Note: the PDK is modified. The flow below ran on IHP SG13G2 with a modified .lib file, in which the cells' delays, pin capacitances and power were randomly rescaled. The results are therefore not those of the original IHP SG13G2. The other PDK files (.lef, .gds, wire RC) are unchanged.

File: src/rtl/sensor_display_gate.sv
// sensor_display_gate: merges DS18B20 temperature and MAX30102 heart-rate/SpO2
// results into one snapshot and issues a rate-limited, change-only redraw
// strobe (sensor_done) to the OLED controller. Published values stay stable
// until the next publish.
// Optional build macro: SENSOR_RANGE_CLAMP_EN clamps sensor values on capture.
module sensor_display_gate #(
    parameter int unsigned MIN_INTERVAL_CYC = 25_000_000,
    parameter int unsigned ACK_TIMEOUT_CYC  = 50_000_000,
    parameter int unsigned CNT_W            = 26
) (
    input  logic       sys_clk,
    input  logic       rst_n,
    input  logic       temp_done,
    input  logic [7:0] temp_int_in,
    input  logic [7:0] temp_deci_in,
    input  logic       hr_valid,
    input  logic [7:0] heart_rate_in,
    input  logic [7:0] spo2_in,
    input  logic       disp_ready,
    output logic       sensor_done,
    output logic [7:0] temp_int,
    output logic [7:0] temp_deci,
    output logic [7:0] heart_rate,
    output logic [7:0] spo2,
    output logic       ack_timeout
);

    typedef enum logic [1:0] {S_WAIT, S_PUB, S_BUSY, S_DONE} state_e;

    localparam logic [CNT_W-1:0] IntervalMax = CNT_W'(MIN_INTERVAL_CYC);
    // Timeout counter is 0 in the publish cycle, so the last waiting cycle is N-1.
    localparam logic [CNT_W-1:0] TimeoutLast = CNT_W'(ACK_TIMEOUT_CYC - 1);

    state_e           state_q, state_d;
    logic [7:0]       sh_temp_int_q, sh_temp_deci_q, sh_hr_q, sh_spo2_q;
    logic [7:0]       sh_temp_int_d, sh_temp_deci_d, sh_hr_d, sh_spo2_d;
    logic [7:0]       temp_int_d, temp_deci_d, heart_rate_d, spo2_d;
    logic             dirty_q, dirty_d;
    logic [CNT_W-1:0] icnt_q, icnt_d;
    logic [CNT_W-1:0] tcnt_q, tcnt_d;
    logic             go_pub, timeout_fire, expired, timed_out;
    logic [7:0]       temp_deci_cl, hr_cl, spo2_cl;

`ifdef SENSOR_RANGE_CLAMP_EN
    // Below 30 bpm is reported as 0, meaning "no pulse".
    assign hr_cl        = (heart_rate_in < 8'd30)  ? 8'd0   :
                          (heart_rate_in > 8'd220) ? 8'd220 : heart_rate_in;
    assign spo2_cl      = (spo2_in > 8'd100)      ? 8'd100 : spo2_in;
    assign temp_deci_cl = (temp_deci_in > 8'd9)   ? 8'd9   : temp_deci_in;
`else
    assign hr_cl        = heart_rate_in;
    assign spo2_cl      = spo2_in;
    assign temp_deci_cl = temp_deci_in;
`endif

    assign expired   = (icnt_q == IntervalMax);
    assign timed_out = (tcnt_q >= TimeoutLast);

    // FSM state register
    always_ff @(posedge sys_clk or negedge rst_n) begin
        if (!rst_n) state_q <= S_WAIT;
        else        state_q <= state_d;
    end

    // Next-state logic, publish decision and timeout detection
    always_comb begin
        state_d      = state_q;
        go_pub       = 1'b0;
        timeout_fire = 1'b0;
        unique case (state_q)
            S_WAIT: begin
                if (dirty_q && expired && disp_ready) begin
                    state_d = S_PUB;
                    go_pub  = 1'b1;
                end
            end
            S_PUB:  state_d = S_BUSY;
            S_BUSY: begin
                if (!disp_ready) begin
                    state_d = S_DONE;
                end else if (timed_out) begin
                    state_d      = S_WAIT;
                    timeout_fire = 1'b1;
                end
            end
            S_DONE: begin
                if (disp_ready) begin
                    state_d = S_WAIT;
                end else if (timed_out) begin
                    state_d      = S_WAIT;
                    timeout_fire = 1'b1;
                end
            end
            default: state_d = S_WAIT;
        endcase
    end

    // Next shadows, outputs, dirty flag and counters
    always_comb begin
        sh_temp_int_d  = sh_temp_int_q;
        sh_temp_deci_d = sh_temp_deci_q;
        sh_hr_d        = sh_hr_q;
        sh_spo2_d      = sh_spo2_q;
        if (temp_done) begin
            sh_temp_int_d  = temp_int_in;
            sh_temp_deci_d = temp_deci_cl;
        end
        if (hr_valid) begin
            sh_hr_d   = hr_cl;
            sh_spo2_d = spo2_cl;
        end
        // Outputs take the shadows as they stand before this cycle's capture.
        temp_int_d   = go_pub ? sh_temp_int_q  : temp_int;
        temp_deci_d  = go_pub ? sh_temp_deci_q : temp_deci;
        heart_rate_d = go_pub ? sh_hr_q        : heart_rate;
        spo2_d       = go_pub ? sh_spo2_q      : spo2;
        // Shadows only change on capture, so this is "captured data differs from
        // what is (or is about to be) published".
        dirty_d = ({sh_temp_int_d, sh_temp_deci_d, sh_hr_d, sh_spo2_d} !=
                   {temp_int_d, temp_deci_d, heart_rate_d, spo2_d});
        icnt_d = icnt_q;
        if (go_pub)             icnt_d = '0;
        else if (!expired)      icnt_d = icnt_q + 1'b1;
        tcnt_d = tcnt_q;
        if (go_pub)                         tcnt_d = '0;
        else if (state_q != S_WAIT && !timed_out) tcnt_d = tcnt_q + 1'b1;
    end

    // Shadow, dirty and counter registers
    always_ff @(posedge sys_clk or negedge rst_n) begin
        if (!rst_n) begin
            sh_temp_int_q  <= '0;
            sh_temp_deci_q <= '0;
            sh_hr_q        <= '0;
            sh_spo2_q      <= '0;
            dirty_q        <= 1'b0;
            icnt_q         <= IntervalMax;
            tcnt_q         <= '0;
        end else begin
            sh_temp_int_q  <= sh_temp_int_d;
            sh_temp_deci_q <= sh_temp_deci_d;
            sh_hr_q        <= sh_hr_d;
            sh_spo2_q      <= sh_spo2_d;
            dirty_q        <= dirty_d;
            icnt_q         <= icnt_d;
            tcnt_q         <= tcnt_d;
        end
    end

    // Published outputs and strobes; values and sensor_done change on the same edge
    always_ff @(posedge sys_clk or negedge rst_n) begin
        if (!rst_n) begin
            temp_int    <= '0;
            temp_deci   <= '0;
            heart_rate  <= '0;
            spo2        <= '0;
            sensor_done <= 1'b0;
            ack_timeout <= 1'b0;
        end else begin
            temp_int    <= temp_int_d;
            temp_deci   <= temp_deci_d;
            heart_rate  <= heart_rate_d;
            spo2        <= spo2_d;
            sensor_done <= go_pub;
            ack_timeout <= timeout_fire;
        end
    end

endmodule

File: config.mk
export PLATFORM = ihp-sg13g2
export DESIGN_NAME = sensor_display_gate
export DESIGN_NICKNAME = d
export VERILOG_FILES = /design/src/rtl/sensor_display_gate.sv
export SDC_FILE = /design/constraint.sdc
export NUM_CORES = 1
export LEC_CHECK = 0
export BUFFER_PORTS_ARGS = -buffer_cell sg13g2_buf_2
export CAP_MARGIN = 20
export CORE_UTILIZATION = 62
export DETAILED_ROUTE_END_ITERATION = 8
export LIB_FILES = /design/modified/sg13g2_stdcell_typ_1p20V_25C.lib
export PLACE_DENSITY = 0.95
export SKIP_CTS_REPAIR_TIMING = 1
export SYNTH_ARGS = -nofsm -noshare
export SYNTH_HDL_FRONTEND = slang
export SYNTH_SLANG_ARGS = --single-unit
export TNS_END_PERCENT = 10
File: constraint.sdc
create_clock -name sys_clk -period 5.5 [get_ports sys_clk]
set_clock_uncertainty 0.2 [all_clocks]
set_input_delay 1.1 -clock sys_clk [delete_from_list [all_inputs] [get_ports sys_clk]]
set_output_delay 1.1 -clock sys_clk [all_outputs]
set_load 0.05 [all_outputs]
File: ihp-sg13g2_excerpts/config.mk
# Some lines of ihp-sg13g2/config.mk
# A value set with ?= is a default, which the design's own settings replace.
export DONT_USE_CELLS += \
sg13g2_lgcp_1 \
sg13g2_sighold \
sg13g2_slgcp_1 \
sg13g2_dfrbp_2
export IO_PLACER_V ?= Metal2
export IO_PLACER_H ?= Metal3
export MIN_ROUTING_LAYER    ?= Metal2
export MAX_ROUTING_LAYER    ?= Metal5
File: ihp-sg13g2_excerpts/tech.lef
# Some lines of ihp-sg13g2/lef/sg13g2_tech.lef
LAYER Metal2
  TYPE ROUTING ;
  DIRECTION VERTICAL ;
  PITCH 0.48 ;
  WIDTH 0.20 ;
END Metal2
LAYER Metal3
  TYPE ROUTING ;
  DIRECTION HORIZONTAL ;
  PITCH 0.42 ;
  WIDTH 0.20 ;
END Metal3
LAYER Metal4
  TYPE ROUTING ;
  DIRECTION VERTICAL ;
  PITCH 0.48 ;
  WIDTH 0.20 ;
END Metal4
LAYER Metal5
  TYPE ROUTING ;
  DIRECTION HORIZONTAL ;
  PITCH 0.42 ;
  WIDTH 0.20 ;
END Metal5
# Some lines of ihp-sg13g2/lef/sg13g2_stdcell.lef
SITE CoreSite
  CLASS CORE ;
  SIZE 0.48 BY 3.78 ;
END CoreSite
File: ihp-sg13g2_excerpts/setRC.tcl
# Some lines of ihp-sg13g2/setRC.tcl
# Resistance in kohm and capacitance in pF, per um of wire. Final timing uses extracted values instead.
set_layer_rc -layer Metal2 -resistance 2.53519E-03 -capacitance 1.69121E-04
set_layer_rc -layer Metal3 -resistance 1.54329E-03 -capacitance 1.82832E-04
set_layer_rc -layer Metal4 -resistance 6.31424E-04 -capacitance 1.66454E-04
set_layer_rc -layer Metal5 -resistance 6.84051E-04 -capacitance 8.57431E-05
set_wire_rc -signal -resistance 2.07259E-03 -capacitance 1.73072E-04
set_wire_rc -clock -resistance 2.48603E-03 -capacitance 1.44812E-04
File: ihp-sg13g2_excerpts/modified/cells.lib
/* modified .lib: these are not the original PDK's values */
/* Excerpt of the modified library that the flow read. It holds, for a selection of cell families,
   the type with the most total area after synthesis of run 1. It also covers part of the worst
   setup path after layout of run 1. Some of that path's arcs have their delay table, with only the
   index points near the path's slews and loads. Where several tables fit an arc's edges, the
   slowest sets its delay; tables that set no delay on this path are left out. Further tables are
   examples, with their first few index points only. Other cells, attributes and tables are omitted.
   */
/* /design/modified/sg13g2_stdcell_typ_1p20V_25C.lib (modified) */
library (sg13g2_stdcell_typ_1p20V_25C) {
  delay_model : table_lookup;
  capacitive_load_unit (1,pf);
  leakage_power_unit : "1pW";
  time_unit : "1ns";
  voltage_unit : "1V";
  input_threshold_pct_fall : 50;
  input_threshold_pct_rise : 50;
  nom_voltage : 1.2;
  output_threshold_pct_fall : 50;
  output_threshold_pct_rise : 50;
  slew_lower_threshold_pct_fall : 20;
  slew_lower_threshold_pct_rise : 20;
  slew_upper_threshold_pct_fall : 80;
  slew_upper_threshold_pct_rise : 80;
  power_lut_template (POWER_7x7ds1) {
    variable_1 : input_transition_time;
    variable_2 : total_output_net_capacitance;
  }
  lu_table_template (TIMING_DELAY_7x7ds1) {
    variable_1 : input_net_transition;
    variable_2 : total_output_net_capacitance;
  }
  power_lut_template (passive_POWER_7x1ds1) {
    variable_1 : input_transition_time;
  }
  cell (sg13g2_a21oi_1) {
    area : 9.072;
    cell_leakage_power : 100.74;
    pin (Y) {
      direction : "output";
      function : "!((A1*A2)+B1)";
      max_capacitance : 0.3;
      timing () {
        related_pin : "A1";
        timing_sense : negative_unate;
        timing_type : combinational;
        cell_rise (TIMING_DELAY_7x7ds1) {
          index_1 ("0.0186, 0.0966, 0.174");
          index_2 ("0.001, 0.0234, 0.039");
          values ( \
            "0.0431574, 0.164407, 0.247237", \
            "0.066836, 0.194269, 0.277489", \
            "0.0797977, 0.219376, 0.303655" \
          );
        }
      }
    }
    pin (A1) {
      direction : "input";
      capacitance : 0.00343587;
      rise_capacitance : 0.00340395;
      fall_capacitance : 0.00346779;
    }
    pin (A2) {
      direction : "input";
      capacitance : 0.00347642;
      rise_capacitance : 0.00352923;
      fall_capacitance : 0.0034236;
    }
    pin (B1) {
      direction : "input";
      capacitance : 0.00328125;
      rise_capacitance : 0.00336163;
      fall_capacitance : 0.00320088;
    }
  }
  cell (sg13g2_and4_1) {
    area : 14.5152;
    cell_leakage_power : 94.1836;
    pin (X) {
      direction : "output";
      function : "(A*B*C*D)";
      max_capacitance : 0.3;
      timing () {
        related_pin : "A";
        timing_sense : positive_unate;
        timing_type : combinational;
        cell_rise (TIMING_DELAY_7x7ds1) {
          index_1 ("0.0186, 0.0966, 0.174");
          index_2 ("0.001, 0.0234, 0.039");
          values ( \
            "0.13085, 0.226147, 0.278551", \
            "0.165439, 0.261525, 0.313835", \
            "0.193689, 0.290829, 0.343488" \
          );
        }
      }
    }
    pin (A) {
      direction : "input";
      capacitance : 0.00343617;
      rise_capacitance : 0.00341678;
      fall_capacitance : 0.00345555;
    }
    pin (B) {
      direction : "input";
      capacitance : 0.0036189;
      rise_capacitance : 0.00366888;
      fall_capacitance : 0.0035689;
    }
    pin (C) {
      direction : "input";
      capacitance : 0.00361223;
      rise_capacitance : 0.00367571;
      fall_capacitance : 0.00354874;
    }
    pin (D) {
      direction : "input";
      capacitance : 0.00362377;
      rise_capacitance : 0.00370094;
      fall_capacitance : 0.00354658;
    }
  }
  cell (sg13g2_buf_1) {
    area : 7.2576;
    cell_leakage_power : 94.8726;
    pin (X) {
      direction : "output";
      function : "A";
      max_capacitance : 0.3;
      timing () {
        related_pin : "A";
        timing_sense : positive_unate;
        timing_type : combinational;
        cell_rise (TIMING_DELAY_7x7ds1) {
          index_1 ("0.0966, 0.174, 0.3294, 0.6408, 1.263");
          index_2 ("0.0234, 0.039, 0.0648");
          values ( \
            "0.147736, 0.190946, 0.262043", \
            "0.169071, 0.2122, 0.283416", \
            "0.200677, 0.243724, 0.314619", \
            "0.246518, 0.289196, 0.360001", \
            "0.31202, 0.354621, 0.42486" \
          );
        }
      }
    }
    pin (A) {
      direction : "input";
      capacitance : 0.00278397;
      rise_capacitance : 0.00282006;
      fall_capacitance : 0.00274788;
    }
  }
  cell (sg13g2_dfrbpq_1) {
    area : 48.9888;
    cell_leakage_power : 510.516;
    pin (Q) {
      direction : "output";
      function : "IQ";
      max_capacitance : 0.3;
      timing () {
        related_pin : "CLK";
        timing_sense : non_unate;
        timing_type : rising_edge;
        cell_fall (TIMING_DELAY_7x7ds1) {
          index_1 ("0.0186, 0.0966");
          index_2 ("0.001, 0.0234, 0.039");
          values ( \
            "0.141942, 0.192389, 0.224233", \
            "0.176542, 0.227105, 0.259075" \
          );
        }
      }
    }
    pin (CLK) {
      direction : "input";
      capacitance : 0.00296356;
      rise_capacitance : 0.0031772;
      fall_capacitance : 0.0027143;
      internal_power () {
        rise_power (passive_POWER_7x1ds1) {
          index_1 ("0.0186, 0.0966, 0.174");
          values ( \
            "0.0141399, 0.0136454, 0.0136792" \
          );
        }
      }
    }
    pin (D) {
      direction : "input";
      capacitance : 0.00151899;
      rise_capacitance : 0.0015082;
      fall_capacitance : 0.0015298;
    }
    pin (RESET_B) {
      direction : "input";
      capacitance : 0.00544273;
      rise_capacitance : 0.00545335;
      fall_capacitance : 0.00543387;
    }
    ff (IQ,IQN) {
      clear : "RESET_B'";
      clocked_on : "CLK";
      next_state : "D";
    }
  }
  cell (sg13g2_inv_1) {
    area : 5.4432;
    cell_leakage_power : 74.9738;
    pin (Y) {
      direction : "output";
      function : "!(A)";
      max_capacitance : 0.3;
      timing () {
        related_pin : "A";
        timing_sense : negative_unate;
        timing_type : combinational;
        cell_rise (TIMING_DELAY_7x7ds1) {
          index_1 ("0.0186, 0.0966");
          index_2 ("0.001, 0.0234");
          values ( \
            "0.0238551, 0.0984804", \
            "0.0462067, 0.14776" \
          );
        }
      }
    }
    pin (A) {
      direction : "input";
      capacitance : 0.00286745;
      rise_capacitance : 0.0029192;
      fall_capacitance : 0.00281571;
    }
  }
  cell (sg13g2_mux2_1) {
    area : 18.144;
    cell_leakage_power : 177.364;
    pin (X) {
      direction : "output";
      function : "(!S*A0)+(S*A1)";
      max_capacitance : 0.3;
      timing () {
        related_pin : "S";
        timing_sense : negative_unate;
        timing_type : combinational;
        when : "(A0 * !A1)";
        cell_fall (TIMING_DELAY_7x7ds1) {
          index_1 ("0.174, 0.3294");
          index_2 ("0.001, 0.0234");
          values ( \
            "0.137219, 0.183999", \
            "0.158885, 0.205732" \
          );
        }
      }
      internal_power () {
        related_pin : "S";
        rise_power (POWER_7x7ds1) {
          index_1 ("0.0186, 0.0966");
          index_2 ("0.001, 0.0234, 0.039");
          values ( \
            "0.00707988, 0.00737675, 0.0073982", \
            "0.00700864, 0.00729045, 0.007336" \
          );
        }
      }
    }
    pin (A0) {
      direction : "input";
      capacitance : 0.00367033;
      rise_capacitance : 0.00372637;
      fall_capacitance : 0.00361427;
    }
    pin (A1) {
      direction : "input";
      capacitance : 0.00380769;
      rise_capacitance : 0.00386351;
      fall_capacitance : 0.00375186;
    }
    pin (S) {
      direction : "input";
      capacitance : 0.00666641;
      rise_capacitance : 0.0067275;
      fall_capacitance : 0.00660532;
    }
  }
  cell (sg13g2_nand2_1) {
    area : 7.2576;
    pin (Y) {
      direction : "output";
      function : "!(A*B)";
      max_capacitance : 0.3;
      timing () {
        related_pin : "B";
        timing_sense : negative_unate;
        timing_type : combinational;
        cell_fall (TIMING_DELAY_7x7ds1) {
          index_1 ("0.174, 0.3294");
          index_2 ("0.001, 0.0234");
          values ( \
            "0.0702726, 0.186541", \
            "0.0877164, 0.235207" \
          );
        }
      }
    }
    pin (A) {
      direction : "input";
      capacitance : 0.00369399;
      rise_capacitance : 0.00374738;
      fall_capacitance : 0.0036406;
    }
    pin (B) {
      direction : "input";
      capacitance : 0.00381199;
      rise_capacitance : 0.00396292;
      fall_capacitance : 0.00366106;
    }
  }
  cell (sg13g2_nand4_1) {
    area : 10.8864;
    cell_leakage_power : 84.2461;
    pin (Y) {
      direction : "output";
      function : "!(A*B*C*D)";
      max_capacitance : 0.3;
    }
    pin (A) {
      direction : "input";
      capacitance : 0.00367492;
      rise_capacitance : 0.00371516;
      fall_capacitance : 0.00363466;
    }
    pin (B) {
      direction : "input";
      capacitance : 0.00385324;
      rise_capacitance : 0.00397693;
      fall_capacitance : 0.00372952;
    }
    pin (C) {
      direction : "input";
      capacitance : 0.00387721;
      rise_capacitance : 0.00401718;
      fall_capacitance : 0.00373724;
    }
    pin (D) {
      direction : "input";
      capacitance : 0.00383916;
      rise_capacitance : 0.00399523;
      fall_capacitance : 0.0036831;
    }
  }
  cell (sg13g2_nor2_1) {
    area : 7.2576;
    cell_leakage_power : 46.4372;
    pin (Y) {
      direction : "output";
      function : "!(A+B)";
      max_capacitance : 0.3;
    }
    pin (A) {
      direction : "input";
      capacitance : 0.00367922;
      rise_capacitance : 0.00364474;
      fall_capacitance : 0.00371371;
    }
    pin (B) {
      direction : "input";
      capacitance : 0.00353206;
      rise_capacitance : 0.00362125;
      fall_capacitance : 0.00344286;
    }
  }
  cell (sg13g2_nor4_1) {
    area : 10.8864;
    pin (Y) {
      direction : "output";
      function : "!(A+B+C+D)";
      max_capacitance : 0.3;
      timing () {
        related_pin : "A";
        timing_sense : negative_unate;
        timing_type : combinational;
        cell_rise (TIMING_DELAY_7x7ds1) {
          index_1 ("0.0186, 0.0966, 0.174, 0.3294");
          index_2 ("0.001, 0.0234");
          values ( \
            "0.14252, 0.4706", \
            "0.173628, 0.502668", \
            "0.194355, 0.526418", \
            "0.222655, 0.568454" \
          );
        }
      }
    }
    pin (A) {
      direction : "input";
      capacitance : 0.00361397;
      rise_capacitance : 0.0035724;
      fall_capacitance : 0.00365552;
    }
    pin (B) {
      direction : "input";
      capacitance : 0.00363363;
      rise_capacitance : 0.00362258;
      fall_capacitance : 0.00364467;
    }
    pin (C) {
      direction : "input";
      capacitance : 0.00359652;
      rise_capacitance : 0.00361327;
      fall_capacitance : 0.00357976;
    }
    pin (D) {
      direction : "input";
      capacitance : 0.00342743;
      rise_capacitance : 0.0035386;
      fall_capacitance : 0.00331628;
    }
  }
  cell (sg13g2_o21ai_1) {
    area : 9.072;
    cell_leakage_power : 149.435;
    pin (Y) {
      direction : "output";
      function : "!((A1+A2)*B1)";
      max_capacitance : 0.3;
      timing () {
        related_pin : "A1";
        timing_sense : negative_unate;
        timing_type : combinational;
        cell_rise (TIMING_DELAY_7x7ds1) {
          index_1 ("0.0186, 0.0966");
          index_2 ("0.001, 0.0234, 0.039");
          values ( \
            "0.0909044, 0.304133, 0.450138", \
            "0.129674, 0.348204, 0.494594" \
          );
        }
      }
    }
    pin (A1) {
      direction : "input";
      capacitance : 0.00330412;
      rise_capacitance : 0.0033949;
      fall_capacitance : 0.00321334;
    }
    pin (A2) {
      direction : "input";
      capacitance : 0.00327379;
      rise_capacitance : 0.00345699;
      fall_capacitance : 0.00309059;
    }
    pin (B1) {
      direction : "input";
      capacitance : 0.00314544;
      rise_capacitance : 0.00323363;
      fall_capacitance : 0.00305725;
    }
  }
  cell (sg13g2_or3_1) {
    area : 12.7008;
    cell_leakage_power : 120.704;
    pin (X) {
      direction : "output";
      function : "(A+B+C)";
      max_capacitance : 0.3;
      timing () {
        related_pin : "A";
        timing_sense : positive_unate;
        timing_type : combinational;
        cell_rise (TIMING_DELAY_7x7ds1) {
          index_1 ("0.0186, 0.0966");
          index_2 ("0.001, 0.0234, 0.039");
          values ( \
            "0.0548729, 0.112367, 0.149521", \
            "0.0896257, 0.147455, 0.184575" \
          );
        }
      }
    }
    pin (A) {
      direction : "input";
      capacitance : 0.00321685;
      rise_capacitance : 0.00322996;
      fall_capacitance : 0.00320374;
    }
    pin (B) {
      direction : "input";
      capacitance : 0.00313426;
      rise_capacitance : 0.00317983;
      fall_capacitance : 0.00308869;
    }
    pin (C) {
      direction : "input";
      capacitance : 0.00297982;
      rise_capacitance : 0.00309924;
      fall_capacitance : 0.00286041;
    }
  }
  cell (sg13g2_xnor2_1) {
    area : 14.5152;
    cell_leakage_power : 206.453;
    pin (Y) {
      direction : "output";
      function : "!(A^B)";
      max_capacitance : 0.3;
      timing () {
        related_pin : "B";
        timing_sense : non_unate;
        timing_type : combinational;
        cell_rise (TIMING_DELAY_7x7ds1) {
          index_1 ("0.0186, 0.0966, 0.174");
          index_2 ("0.001, 0.0234");
          values ( \
            "0.0362978, 0.138762", \
            "0.0580881, 0.166492", \
            "0.0717541, 0.192883" \
          );
        }
      }
      internal_power () {
        related_pin : "B";
        rise_power (POWER_7x7ds1) {
          index_1 ("0.0186, 0.0966, 0.174");
          index_2 ("0.001, 0.0234, 0.039");
          values ( \
            "0.0115343, 0.0114863, 0.0112246", \
            "0.0110453, 0.0112739, 0.0112184", \
            "0.0110534, 0.0112941, 0.0112144" \
          );
        }
      }
    }
    pin (A) {
      direction : "input";
      capacitance : 0.00697102;
      rise_capacitance : 0.00701218;
      fall_capacitance : 0.00692986;
    }
    pin (B) {
      direction : "input";
      capacitance : 0.0063095;
      rise_capacitance : 0.00633592;
      fall_capacitance : 0.00628309;
    }
  }
}
(results with the modified .lib)
The excerpt's cells in the synthesized netlist of run 1
{ "synth_cells_by_type": {"columns": ["lib_cell", "n", "total_area_um2"], "rows": [
  ["dfrbpq_1", 121, 5927.6],
  ["mux2_1", 67, 1215.6],
  ["xnor2_1", 63, 914.5],
  ["nor2_1", 36, 261.3],
  ["nand4_1", 17, 185.1],
  ["nor4_1", 14, 152.4],
  ["nand2_1", 20, 145.2],
  ["buf_1", 14, 101.6],
  ["inv_1", 18, 98.0],
  ["o21ai_1", 10, 90.7],
  ["or3_1", 7, 88.9],
  ["a21oi_1", 9, 81.6],
  ["and4_1", 3, 43.5],
  ["types not in the excerpt (18)", 66, 751.2],
  ["total", 465, 10057.2]
]} }

Cell delays on the worst setup path of the routed design of run 1
With extracted wires. A load is pins plus wire; the timer also models wire resistance, so a delay can differ from the table's value at that load.
{ "layout_launch": {"path_kind": "register to register", "launch_clock_arrival_ns": 0.4468} }
{ "layout_path_arcs": {"columns": ["lib_cell", "arc", "edges", "wire_delay_in_ns", "input_transition_ns", "fanout", "output_load_pF", "cell_delay_ns"], "rows": [
  ["dfrbpq_1", "CLK -> Q", "rise -> fall", 0.0000, 0.0351, 5, 0.0248, 0.2025],
  ["nor4_1", "A -> Y", "fall -> rise", 0.0001, 0.0753, 1, 0.0091, 0.2846],
  ["nand4_1", "B -> Y", "rise -> fall", 0.0001, 0.2551, 2, 0.0167, 0.2634],
  ["nor4_2", "A -> Y", "fall -> rise", 0.0003, 0.2273, 7, 0.0350, 0.4561],
  ["buf_1", "A -> X", "rise -> rise", 0.0004, 0.4230, 7, 0.0347, 0.2452],
  ["buf_1", "A -> X", "rise -> rise", 0.0007, 0.1472, 5, 0.0361, 0.1965],
  ["buf_1", "A -> X", "rise -> rise", 0.0005, 0.1515, 7, 0.0610, 0.2662],
  ["mux2_1", "S -> X", "rise -> fall", 0.0006, 0.2500, 2, 0.0118, 0.1704],
  ["xnor2_1", "B -> Y", "fall -> rise", 0.0001, 0.0422, 1, 0.0050, 0.0613],
  ["nand4_1", "D -> Y", "rise -> fall", 0.0000, 0.0560, 1, 0.0065, 0.1321],
  ["nor4_1", "A -> Y", "fall -> rise", 0.0001, 0.1038, 1, 0.0049, 0.2325],
  ["nand2_1", "B -> Y", "rise -> fall", 0.0000, 0.2021, 1, 0.0029, 0.0838]
]} }
{ "layout_path_end": {"arrival_time_ns": 3.0442, "required_time_ns": 5.6368, "setup_slack_ns": 2.5926} }

(results with the modified .lib)
==> impl_metrics.csv, run 1 <==
group,metric,value,unit
run_status,status,"finished with violations",
run_status,failed_checks,"max-fanout violations",
setup_path,critPathMaxFanout,7,
cells_and_area,fin_nets,638,
die,core,0.0158,mm^2
synthesis,netlist_instances,465,
setup_path,r2r_start,"icnt_q[1]",
synthesis,yosysMostFrequentCell,"dfrbpq_1",
sta,rsz0062_at_grt,"no",
synthesis,synth.avg_cell_area,21.6,um^2
sta,fin_tns_setup,0,ns
sta,worst_slew_pin_slew,0.567,ns
clock_tree,cts-root-buf,"buf_4",
power_and_ir_drop,p_leak,0.274,uW
setup_path,crit_end,"dirty_q",
synthesis,synth_cell_types,31,
grt,grt_pass1_vias,4127,
clock_tree,cts.clk_slew.worst_paths,0.04,ns
sta,drv_slew,0,
die,num_rows,33,
synthesis,synth_top_area_cell,"dfrbpq_1",
synthesis,synth_area,0.0101,mm^2
die,dieWidth,162,um
synthesis,synth.top_cell.area_share,0.589,
sta,setup_violations,0,
power_and_ir_drop,total_power,2230,uW
sta,relSlewSlack,0.774,
clock_tree,cts_tree,"built",
power_and_ir_drop,ir_drop,2090,uV
synthesis,yosysSeqAreaShare,0.589,
synthesis,ys.flop_type,"dfrbpq_1",
setup_path,crit_start,"icnt_q[1]",
sta,fin_crit_sh,0.529,
synthesis,synth_common_cells,"121 x dfrbpq_1, 67 x mux2_1, 63 x xnor2_1",
hold_path,hp-class,"reg -> reg",
grt,grt_pass1_wl,27.7,mm
flow_run,drv_cap,0,
place,hpwlAfterDp,12.8,mm
setup_path,r2r_slack,2.59,ns
grt,track_usage,0.0911,
drt,drc,0,
clock_tree,clk_path_buf_depth,3,
synthesis,synth-seq-cells,121,
die,taps,0,
die,initial_core_util,0.636,
sta,drv_fanout,1,
die,dieArea,0.0264,mm^2
clock_tree,cts.sinks,121,
drt,ant_nets,0,
drt,vias_per_cell,6.29,
clock_tree,insertion_delay,0.45,ns
synthesis,synth_warnings,1,
sta,period_needed,2.91,ns
setup_path,required,5.64,ns
drt,drt_iter0_markers,207,
die,die_y,162,um
setup_path,critPathLaunchType,"flip-flop",
power_and_ir_drop,p_per_area,191,mW/mm^2
sta,holdWs,0.0569,ns
sta,final-hold-violation-count,0,
place,io_buffer_count,70,
drt,avgRoutedWirePerCell,28.0,um
setup_path,worst_r2r_path_depth,11,
drt,vias,3810,
clock_tree,numCtsBuffers,49,
place,gp_congestion,0.522,
drt,drt_wl_total,16.9,mm
sta,fmax,344,MHz
drt,drt-pass1-iter-count,4,
synthesis,synthTopCellsByArea,"dfrbpq_1 59%, mux2_1 12%, xnor2_1 9.1%, nor2_1 2.6%, nand4_1 1.8%",
grt,antenna_found_initial,0,
setup_path,cp.arrival,3.04,ns
clock_tree,h-tree-depth,5,
synthesis,syn_nets,502,
cells_and_area,syn_to_final_growth,16.0,%
cells_and_area,drive_gt1_frac,0.219,
setup_path,endpoint_kind,"flip-flop",
setup_path,critPathKind,"reg -> reg",
cells_and_area,diodes,0,
grt,grt_max_degree,17,
grt,overflow,0,
setup_path,r2r_end,"dirty_q",
die,ios,71,
[stage by stage]
stage	util	area (um^2)	cells	setup WS, ns
floorplan	-	10100	465	2.85
global placement	0.680	10800	550	2.19
detailed placement	0.680	10800	550	2.12
CTS	0.738	11700	606	2.59
global route	0.738	11700	606	2.32
finish	0.738	11700	606	2.59
[cell type report]
| type | count | area, um^2 |
|---|---|---|
| flip-flops and latches | 121 | 5930 |
| fillers | 613 | 4140 |
| multi-input cells | 304 | 3820 |
| clock buffers | 56 | 920 |
| repair buffers | 107 | 904 |
| inverters | 18 | 98.0 |
[cells in the final DEF (no fill, tap or decap), types with 10 or more instances in the layout]
cell type  Yosys  routed
nand4_1       17      17
xnor2_1       63      63
buf_8          1      16
nand3_1       11      11
buf_1         14      37
o21ai_1       10      10
nand2_1       20      20
nor3_1        14      14
mux2_1        67      67
nor4_1        14      14
dfrbpq_1     121     121
inv_1         18      18
nor2_1        36      36
buf_2          3      77
buf_4          4      33
[worst max-delay path, stage by stage, from the launching register on]
cell and delay [ns]:
dfrbpq_1 0.20, nor4_1 0.28, nand4_1 0.26, nor4_2 0.46, buf_1 0.25, buf_1 0.20, buf_1 0.27, mux2_1 0.17
xnor2_1 0.06, nand4_1 0.13, nor4_1 0.23, nand2_1 0.08
[per-layer routing]
metal   routed length [um]  up-vias  GRT usage
Metal5                   0        -          0
Metal4                 343        0   0.000344
Metal3                6870       67      0.133
Metal2                9730     1761      0.244
Metal1                   -     1982          -
[where the power goes]
group	internal (uW)	total (uW)	switching (uW)
clock network	365	648	283
registers	1500	1510	11.5
logic	32.4	72.7	40.2
[state kept, by name, summed over array words and instances, names as in the netlist, 8 cells and up]
signal	flops
icnt_q	26
temp_deci	8
temp_int	8
sh_spo2_q	8
spo2	8
sh_temp_deci_q	8
sh_hr_q	8
tcnt_q	26
sh_temp_int_q	8
heart_rate	8
[cell families after synthesis]
family                 share of synthesized area
multiplexers                               0.121
flip-flops                                 0.589
XOR/XNOR                                   0.102
AND/OR/NAND/NOR                            0.137
buffers and inverters                     0.0307
AO/OA/AOI/OAI                             0.0198
[worst min-delay path by stage]
| stage | startpoint | end | slack [ns] | cells past startpoint |
|---|---|---|---|---|
| after global routing | icnt_q[7] | icnt_q[7] | 0.08 | 1 |
| after CTS | icnt_q[25] | icnt_q[25] | 0.06 | 1 |
| after detailed placement | icnt_q[25] | icnt_q[25] | 0.05 | 1 |
| final | icnt_q[25] | icnt_q[25] | 0.06 | 1 |
| after global placement | icnt_q[25] | icnt_q[25] | 0.05 | 1 |
| after floorplan | icnt_q[25] | icnt_q[25] | 0.03 | 1 |
Power figures use the tool's default switching activity.
==> run 2: changes to the inputs <==
--- a/config.mk
+++ b/config.mk
@@ -7,10 +7,10 @@
 export LEC_CHECK = 0
 export BUFFER_PORTS_ARGS = -buffer_cell sg13g2_buf_2
 export CAP_MARGIN = 20
-export CORE_UTILIZATION = 62
+export CORE_UTILIZATION = 57
 export DETAILED_ROUTE_END_ITERATION = 8
 export LIB_FILES = /design/modified/sg13g2_stdcell_typ_1p20V_25C.lib
-export PLACE_DENSITY = 0.95
+export PLACE_DENSITY = 0.92
 export SKIP_CTS_REPAIR_TIMING = 1
 export SYNTH_ARGS = -nofsm -noshare
 export SYNTH_HDL_FRONTEND = slang
==> constraint.sdc (replaced) <==
create_clock -name sys_clk -period 2.8 [get_ports sys_clk]
set_clock_uncertainty 0.2 [all_clocks]
set_input_delay 0.56 -clock sys_clk [delete_from_list [all_inputs] [get_ports sys_clk]]
set_output_delay 0.56 -clock sys_clk [all_outputs]
set_load 0.05 [all_outputs]
(results with the modified .lib)
==> run 2 against run 1 <==
Compared with the run above:
- the run still ends with max-fanout violations unresolved
- combinational power increased by 100%
- flip-flop and latch count unchanged
- worst hold slack improved by 0.0023 ns
- die area increased by 6.9%
- via count increased by 3.9%
- non-clock buffer count increased by 6
- critical path depth decreased by 1
- sequential power increased by 97%
- cell count increased by 0.99%
- largest cell class unchanged
- largest power group unchanged
==> impl_metrics.csv, run 2 (synthesized netlist as in run 1, its figures left out) <==
group,metric,value,unit
run_status,status,"finished with violations",
run_status,failed_checks,"max-fanout violations",
hold_path,hp-class,"reg -> reg",
power_and_ir_drop,total_power,4380,uW
die,dieArea,0.0282,mm^2
grt,antenna_found_initial,0,
clock_tree,h-tree-depth,5,
clock_tree,insertion_delay,0.45,ns
clock_tree,numCtsBuffers,49,
clock_tree,cts.sinks,121,
cells_and_area,fin_nets,644,
drt,vias,3959,
grt,grt_max_degree,17,
cells_and_area,syn_to_final_growth,16.6,%
sta,relSlewSlack,0.850,
drt,vias_per_cell,6.47,
drt,drt_wl_total,17.5,mm
die,core,0.0170,mm^2
sta,drv_slew,0,
setup_path,cp.arrival,2.66,ns
setup_path,required,2.92,ns
clock_tree,clk_path_buf_depth,3,
setup_path,critPathMaxFanout,8,
clock_tree,cts-root-buf,"buf_4",
sta,final-hold-violation-count,0,
grt,grt_pass1_wl,28.2,mm
flow_run,drv_cap,0,
drt,avgRoutedWirePerCell,28.7,um
die,num_rows,34,
cells_and_area,fin_cells,612,
grt,grt_pass1_vias,4232,
cells_and_area,drive_gt1_frac,0.221,
power_and_ir_drop,ir_drop,1780,uV
place,gp_congestion,0.534,
sta,period_needed,2.54,ns
power_and_ir_drop,p_leak,0.327,uW
drt,drt-pass1-iter-count,4,
cells_and_area,final_cell_mix,"121 x dfrbpq_1, 78 x buf_2, 67 x mux2_1, 63 x xnor2_1, 41 x buf_1",
setup_path,endpoint_kind,"flip-flop",
grt,track_usage,0.0867,
die,taps,0,
sta,fin_crit_sh,0.908,
power_and_ir_drop,p_per_area,374,mW/mm^2
sta,drv_fanout,1,
die,ios,71,
place,io_buffer_count,70,
die,die_y,168,um
clock_tree,cts.clk_slew.worst_paths,0.03,ns
cells_and_area,nFillCells,694,
place,place_inst,556,
drt,drt_iter0_markers,237,
sta,worst_slew_pin_slew,0.377,ns
clock_tree,cts_tree,"built",
grt,overflow,0,
sta,fin_tns_setup,0,ns
drt,drc,0,
sta,fmax,393,MHz
sta,setup_violations,0,
drt,ant_nets,0,
place,detailed_place.area,0.0108,mm^2
cells_and_area,fin_area,0.0117,mm^2
cells_and_area,diodes,0,
die,dieWidth,168,um
setup_path,critPathLaunchType,"flip-flop",
cells_and_area,final_util,0.689,
cells_and_area,final_common_cell,"dfrbpq_1",
place,hpwlAfterDp,12.9,mm
setup_path,critPathKind,"reg -> reg",
die,initial_core_util,0.591,
cells_and_area,reg_top3,"icnt_q x26, tcnt_q x26",
sta,rsz0062_at_grt,"no",
[run 2: cell types whose count changed in the layout (fill, tap and decap cells not counted)]
cell / previous run / this run
buf_4: 33 / 34
buf_1: 37 / 41
buf_2: 77 / 78
[run 2: critical path, cell delays in order (launching register included)]
cell and delay [ns]:
dfrbpq_1 0.22, nor4_1 0.26, nand4_1 0.24, nor4_2 0.27
buf_4 0.19, buf_1 0.27, mux2_1 0.17, xnor2_1 0.06
nand4_1 0.16, nor4_1 0.28, nand2_1 0.10
[run 2: per-stage QoR]
stage	hold WS [ns]	setup slack (ns)
5_1_grt	0.0651	0.00468
6_report	0.0592	0.258
4_1_cts	0.0625	0.187
3_5_place_dp	0.0519	0.291
3_3_place_gp	0.0504	0.346
2_1_floorplan	0.0346	0.681
[run 2: report_power, final]
part	switching [uW]	internal (uW)
Clock	550	717
Sequential	23.6	2940
Combinational	81.7	64.0
Total	656	3730
[run 2: layout make-up]
cell class                 count  area (um^2)  area share
clock buffer                  56          920      0.0785
inverter                      18         98.0     0.00836
multi-input combinational    304         3820       0.326
sequential                   121         5930       0.506
timing repair buffer         113          956      0.0816
[run 2: final timing paths]
| kind | from | to | slack [ns] | cells after the start |
|---|---|---|---|---|
| hold / removal | icnt_q[25] | icnt_q[25] | 0.06 | 1 |
| setup reg to reg | icnt_q[11] | dirty_q | 0.26 | 10 |
| max in group asynchronous | rst_n | heart_rate[3] | 1.53 | 4 |
| hold reg to reg | icnt_q[25] | icnt_q[25] | 0.06 | 1 |
| setup / recovery | icnt_q[11] | dirty_q | 0.26 | 10 |
| min in group asynchronous | rst_n | temp_deci[0] | 0.32 | 2 |
[run 2: metal layers]
metal / GRT usage / routed length (um)
Metal2: 0.220 / 9380
Metal3: 0.135 / 7690
Metal4: 0.000969 / 472
Metal5: 0 / 3
==> run 3: changes to the inputs <==
==> constraint.sdc (replaced) <==
create_clock -name sys_clk -period 2.7 [get_ports sys_clk]
set_clock_uncertainty 0.2 [all_clocks]
set_input_delay 0.54 -clock sys_clk [delete_from_list [all_inputs] [get_ports sys_clk]]
set_output_delay 0.54 -clock sys_clk [all_outputs]
set_load 0.05 [all_outputs]
(results with the modified .lib)
==> run 3 against run 2 <==
Compared with the run above:
- wire length increased by 3.5%
- largest cell class unchanged
- global-route usage rose by 0.29 points
- worst hold slack improved by 0.0048 ns
- fmax grew 1.6%
- non-clock buffer count is 2 lower
- combinational power increased by 3%
- power grew 4.0%
- clock power grew 5%
- core utilization about the same
- the run still ends with max-fanout violations unresolved
- sequential share of layout area about the same
- count of clock-buffer cells in the layout is the same
==> impl_metrics.csv, run 3 (synthesized netlist as in run 1, its figures left out) <==
group,metric,value,unit
setup_path,r2r_start,"icnt_q[11]",
cells_and_area,drive_gt1_frac,0.226,
cells_and_area,final_common_cell,"dfrbpq_1",
clock_tree,cts.clk_slew.worst_paths,0.04,ns
clock_tree,cts.sinks,121,
run_status,status,"finished with violations",
sta,period_needed,2.50,ns
clock_tree,cts_tree,"built",
die,num_rows,34,
drt,drt_iter0_markers,207,
sta,setup_violations,0,
die,die_y,168,um
grt,grt_pass1_vias,4250,
drt,avgRoutedWirePerCell,29.8,um
cells_and_area,seq_area,0.00593,mm^2
die,dieArea,0.0282,mm^2
grt,track_usage,0.0896,
drt,drt_wl_total,18.2,mm
power_and_ir_drop,total_power,4560,uW
sta,fin_crit_sh,0.927,
power_and_ir_drop,p_per_area,389,mW/mm^2
sta,fin_ws,0.197,ns
hold_path,hp-class,"in -> reg",
setup_path,crit_start,"icnt_q[11]",
power_and_ir_drop,ir_drop,4500,uV
setup_path,crit_end,"dirty_q",
cells_and_area,nFillCells,678,
cells_and_area,fin_nets,642,
sta,relSlewSlack,0.811,
sta,drv_slew,0,
setup_path,required,2.83,ns
setup_path,critPathLaunchType,"flip-flop",
drt,wl_metal4,568,um
sta,final-hold-violation-count,0,
cells_and_area,diodes,0,
clock_tree,clk_path_buf_depth,3,
flow_run,drv_cap,0,
place,gp_congestion,0.546,
drt,metal2Wirelength,10.1,mm
setup_path,r2r_slack,0.20,ns
grt,grt_max_degree,17,
die,initial_core_util,0.591,
die,taps,0,
setup_path,endpoint_kind,"flip-flop",
place,hpwlAfterDp,12.6,mm
die,dieWidth,168,um
clock_tree,insertion_delay,0.46,ns
setup_path,critPathKind,"reg -> reg",
place,pre_cts_ws,0.311,ns
sta,drv_fanout,1,
grt,overflow,0,
drt,vias,3990,
drt,wl_metal3,7.52,mm
setup_path,r2r_end,"dirty_q",
sta,rsz0062_at_grt,"no",
clock_tree,cts-root-buf,"buf_4",
sta,fin_tns_setup,0,ns
cells_and_area,final_cell_mix,"121 x dfrbpq_1, 80 x buf_2, 67 x mux2_1, 63 x xnor2_1",
grt,grt_pass1_wl,29.0,mm
setup_path,cp.arrival,2.64,ns
cells_and_area,multiInputGateArea,0.00382,mm^2
power_and_ir_drop,p_leak,0.328,uW
sta,fmax,400,MHz
drt,ant_nets,0,
place,io_buffer_count,70,
setup_path,critPathMaxFanout,8,
drt,drc,0,
setup_path,worst_r2r_path_depth,10,
cells_and_area,syn_to_final_growth,16.5,%
grt,antenna_found_initial,0,
cells_and_area,reg_top3,"icnt_q x26, tcnt_q x26",
clock_tree,numCtsBuffers,49,
run_status,failed_checks,"max-fanout violations",
sta,worst_slew_pin_slew,0.474,ns
drt,drt-pass1-iter-count,4,
clock_tree,h-tree-depth,5,
cells_and_area,fin_area,0.0117,mm^2
drt,vias_per_cell,6.54,
sta,holdWs,0.0639,ns
die,core,0.0170,mm^2
place,detailed_place.area,0.0108,mm^2
die,ios,71,
[run 3: changes by cell type in the layout (fill, tap and decap cells not counted), sizes merged]
cell	change
buf	-2
[run 3: where the power goes]
part           switching, uW  internal [uW]  total (uW)
registers               24.1           3050        3080
clock network            582            745        1330
logic                   85.0           66.2         151
[run 3: area by class of cell]
cell class                      instances  share of cell area
Sequential cell                       121               0.506
Inverter                               18             0.00836
Timing Repair Buffer                  111              0.0813
Multi-Input combinational cell        304               0.326
Clock buffer                           56              0.0785
[run 3: critical path: stages (launching register included)]
cell and delay (ns):
dfrbpq_1 0.22, nor4_1 0.27, nand4_1 0.23, nor4_2 0.26, buf_4 0.20, buf_2 0.19
mux2_1 0.15, xnor2_1 0.06, nand4_1 0.21, nor4_1 0.27, nand2_1 0.12
[run 3: how the worst min path moves through the flow]
stage | from | endpoint | slack (ns) | depth (start not counted)
after floorplan | icnt_q[25] | icnt_q[25] | 0.03 | 1
after global placement | icnt_q[25] | icnt_q[25] | 0.05 | 1
after detailed placement | icnt_q[25] | icnt_q[25] | 0.07 | 1
after CTS | spo2_in[3] | sh_spo2_q[3] | 0.06 | 2
after global routing | temp_int_in[0] | sh_temp_int_q[0] | 0.03 | 2
final | temp_deci_in[3] | sh_temp_deci_q[3] | 0.06 | 2
[run 3: layer usage]
layer / GRT usage / share of wire
Metal5: 0 / 0.00050
Metal3: 0.129 / 0.41
Metal4: 0.00339 / 0.031
Metal2: 0.240 / 0.55
[run 3: stage by stage]
stage / cells / util
final: 610 / 0.688
after global routing: 610 / 0.688
after CTS: 610 / 0.688
after detailed placement: 554 / 0.634
after global placement: 554 / 0.634
after floorplan: 465 / -
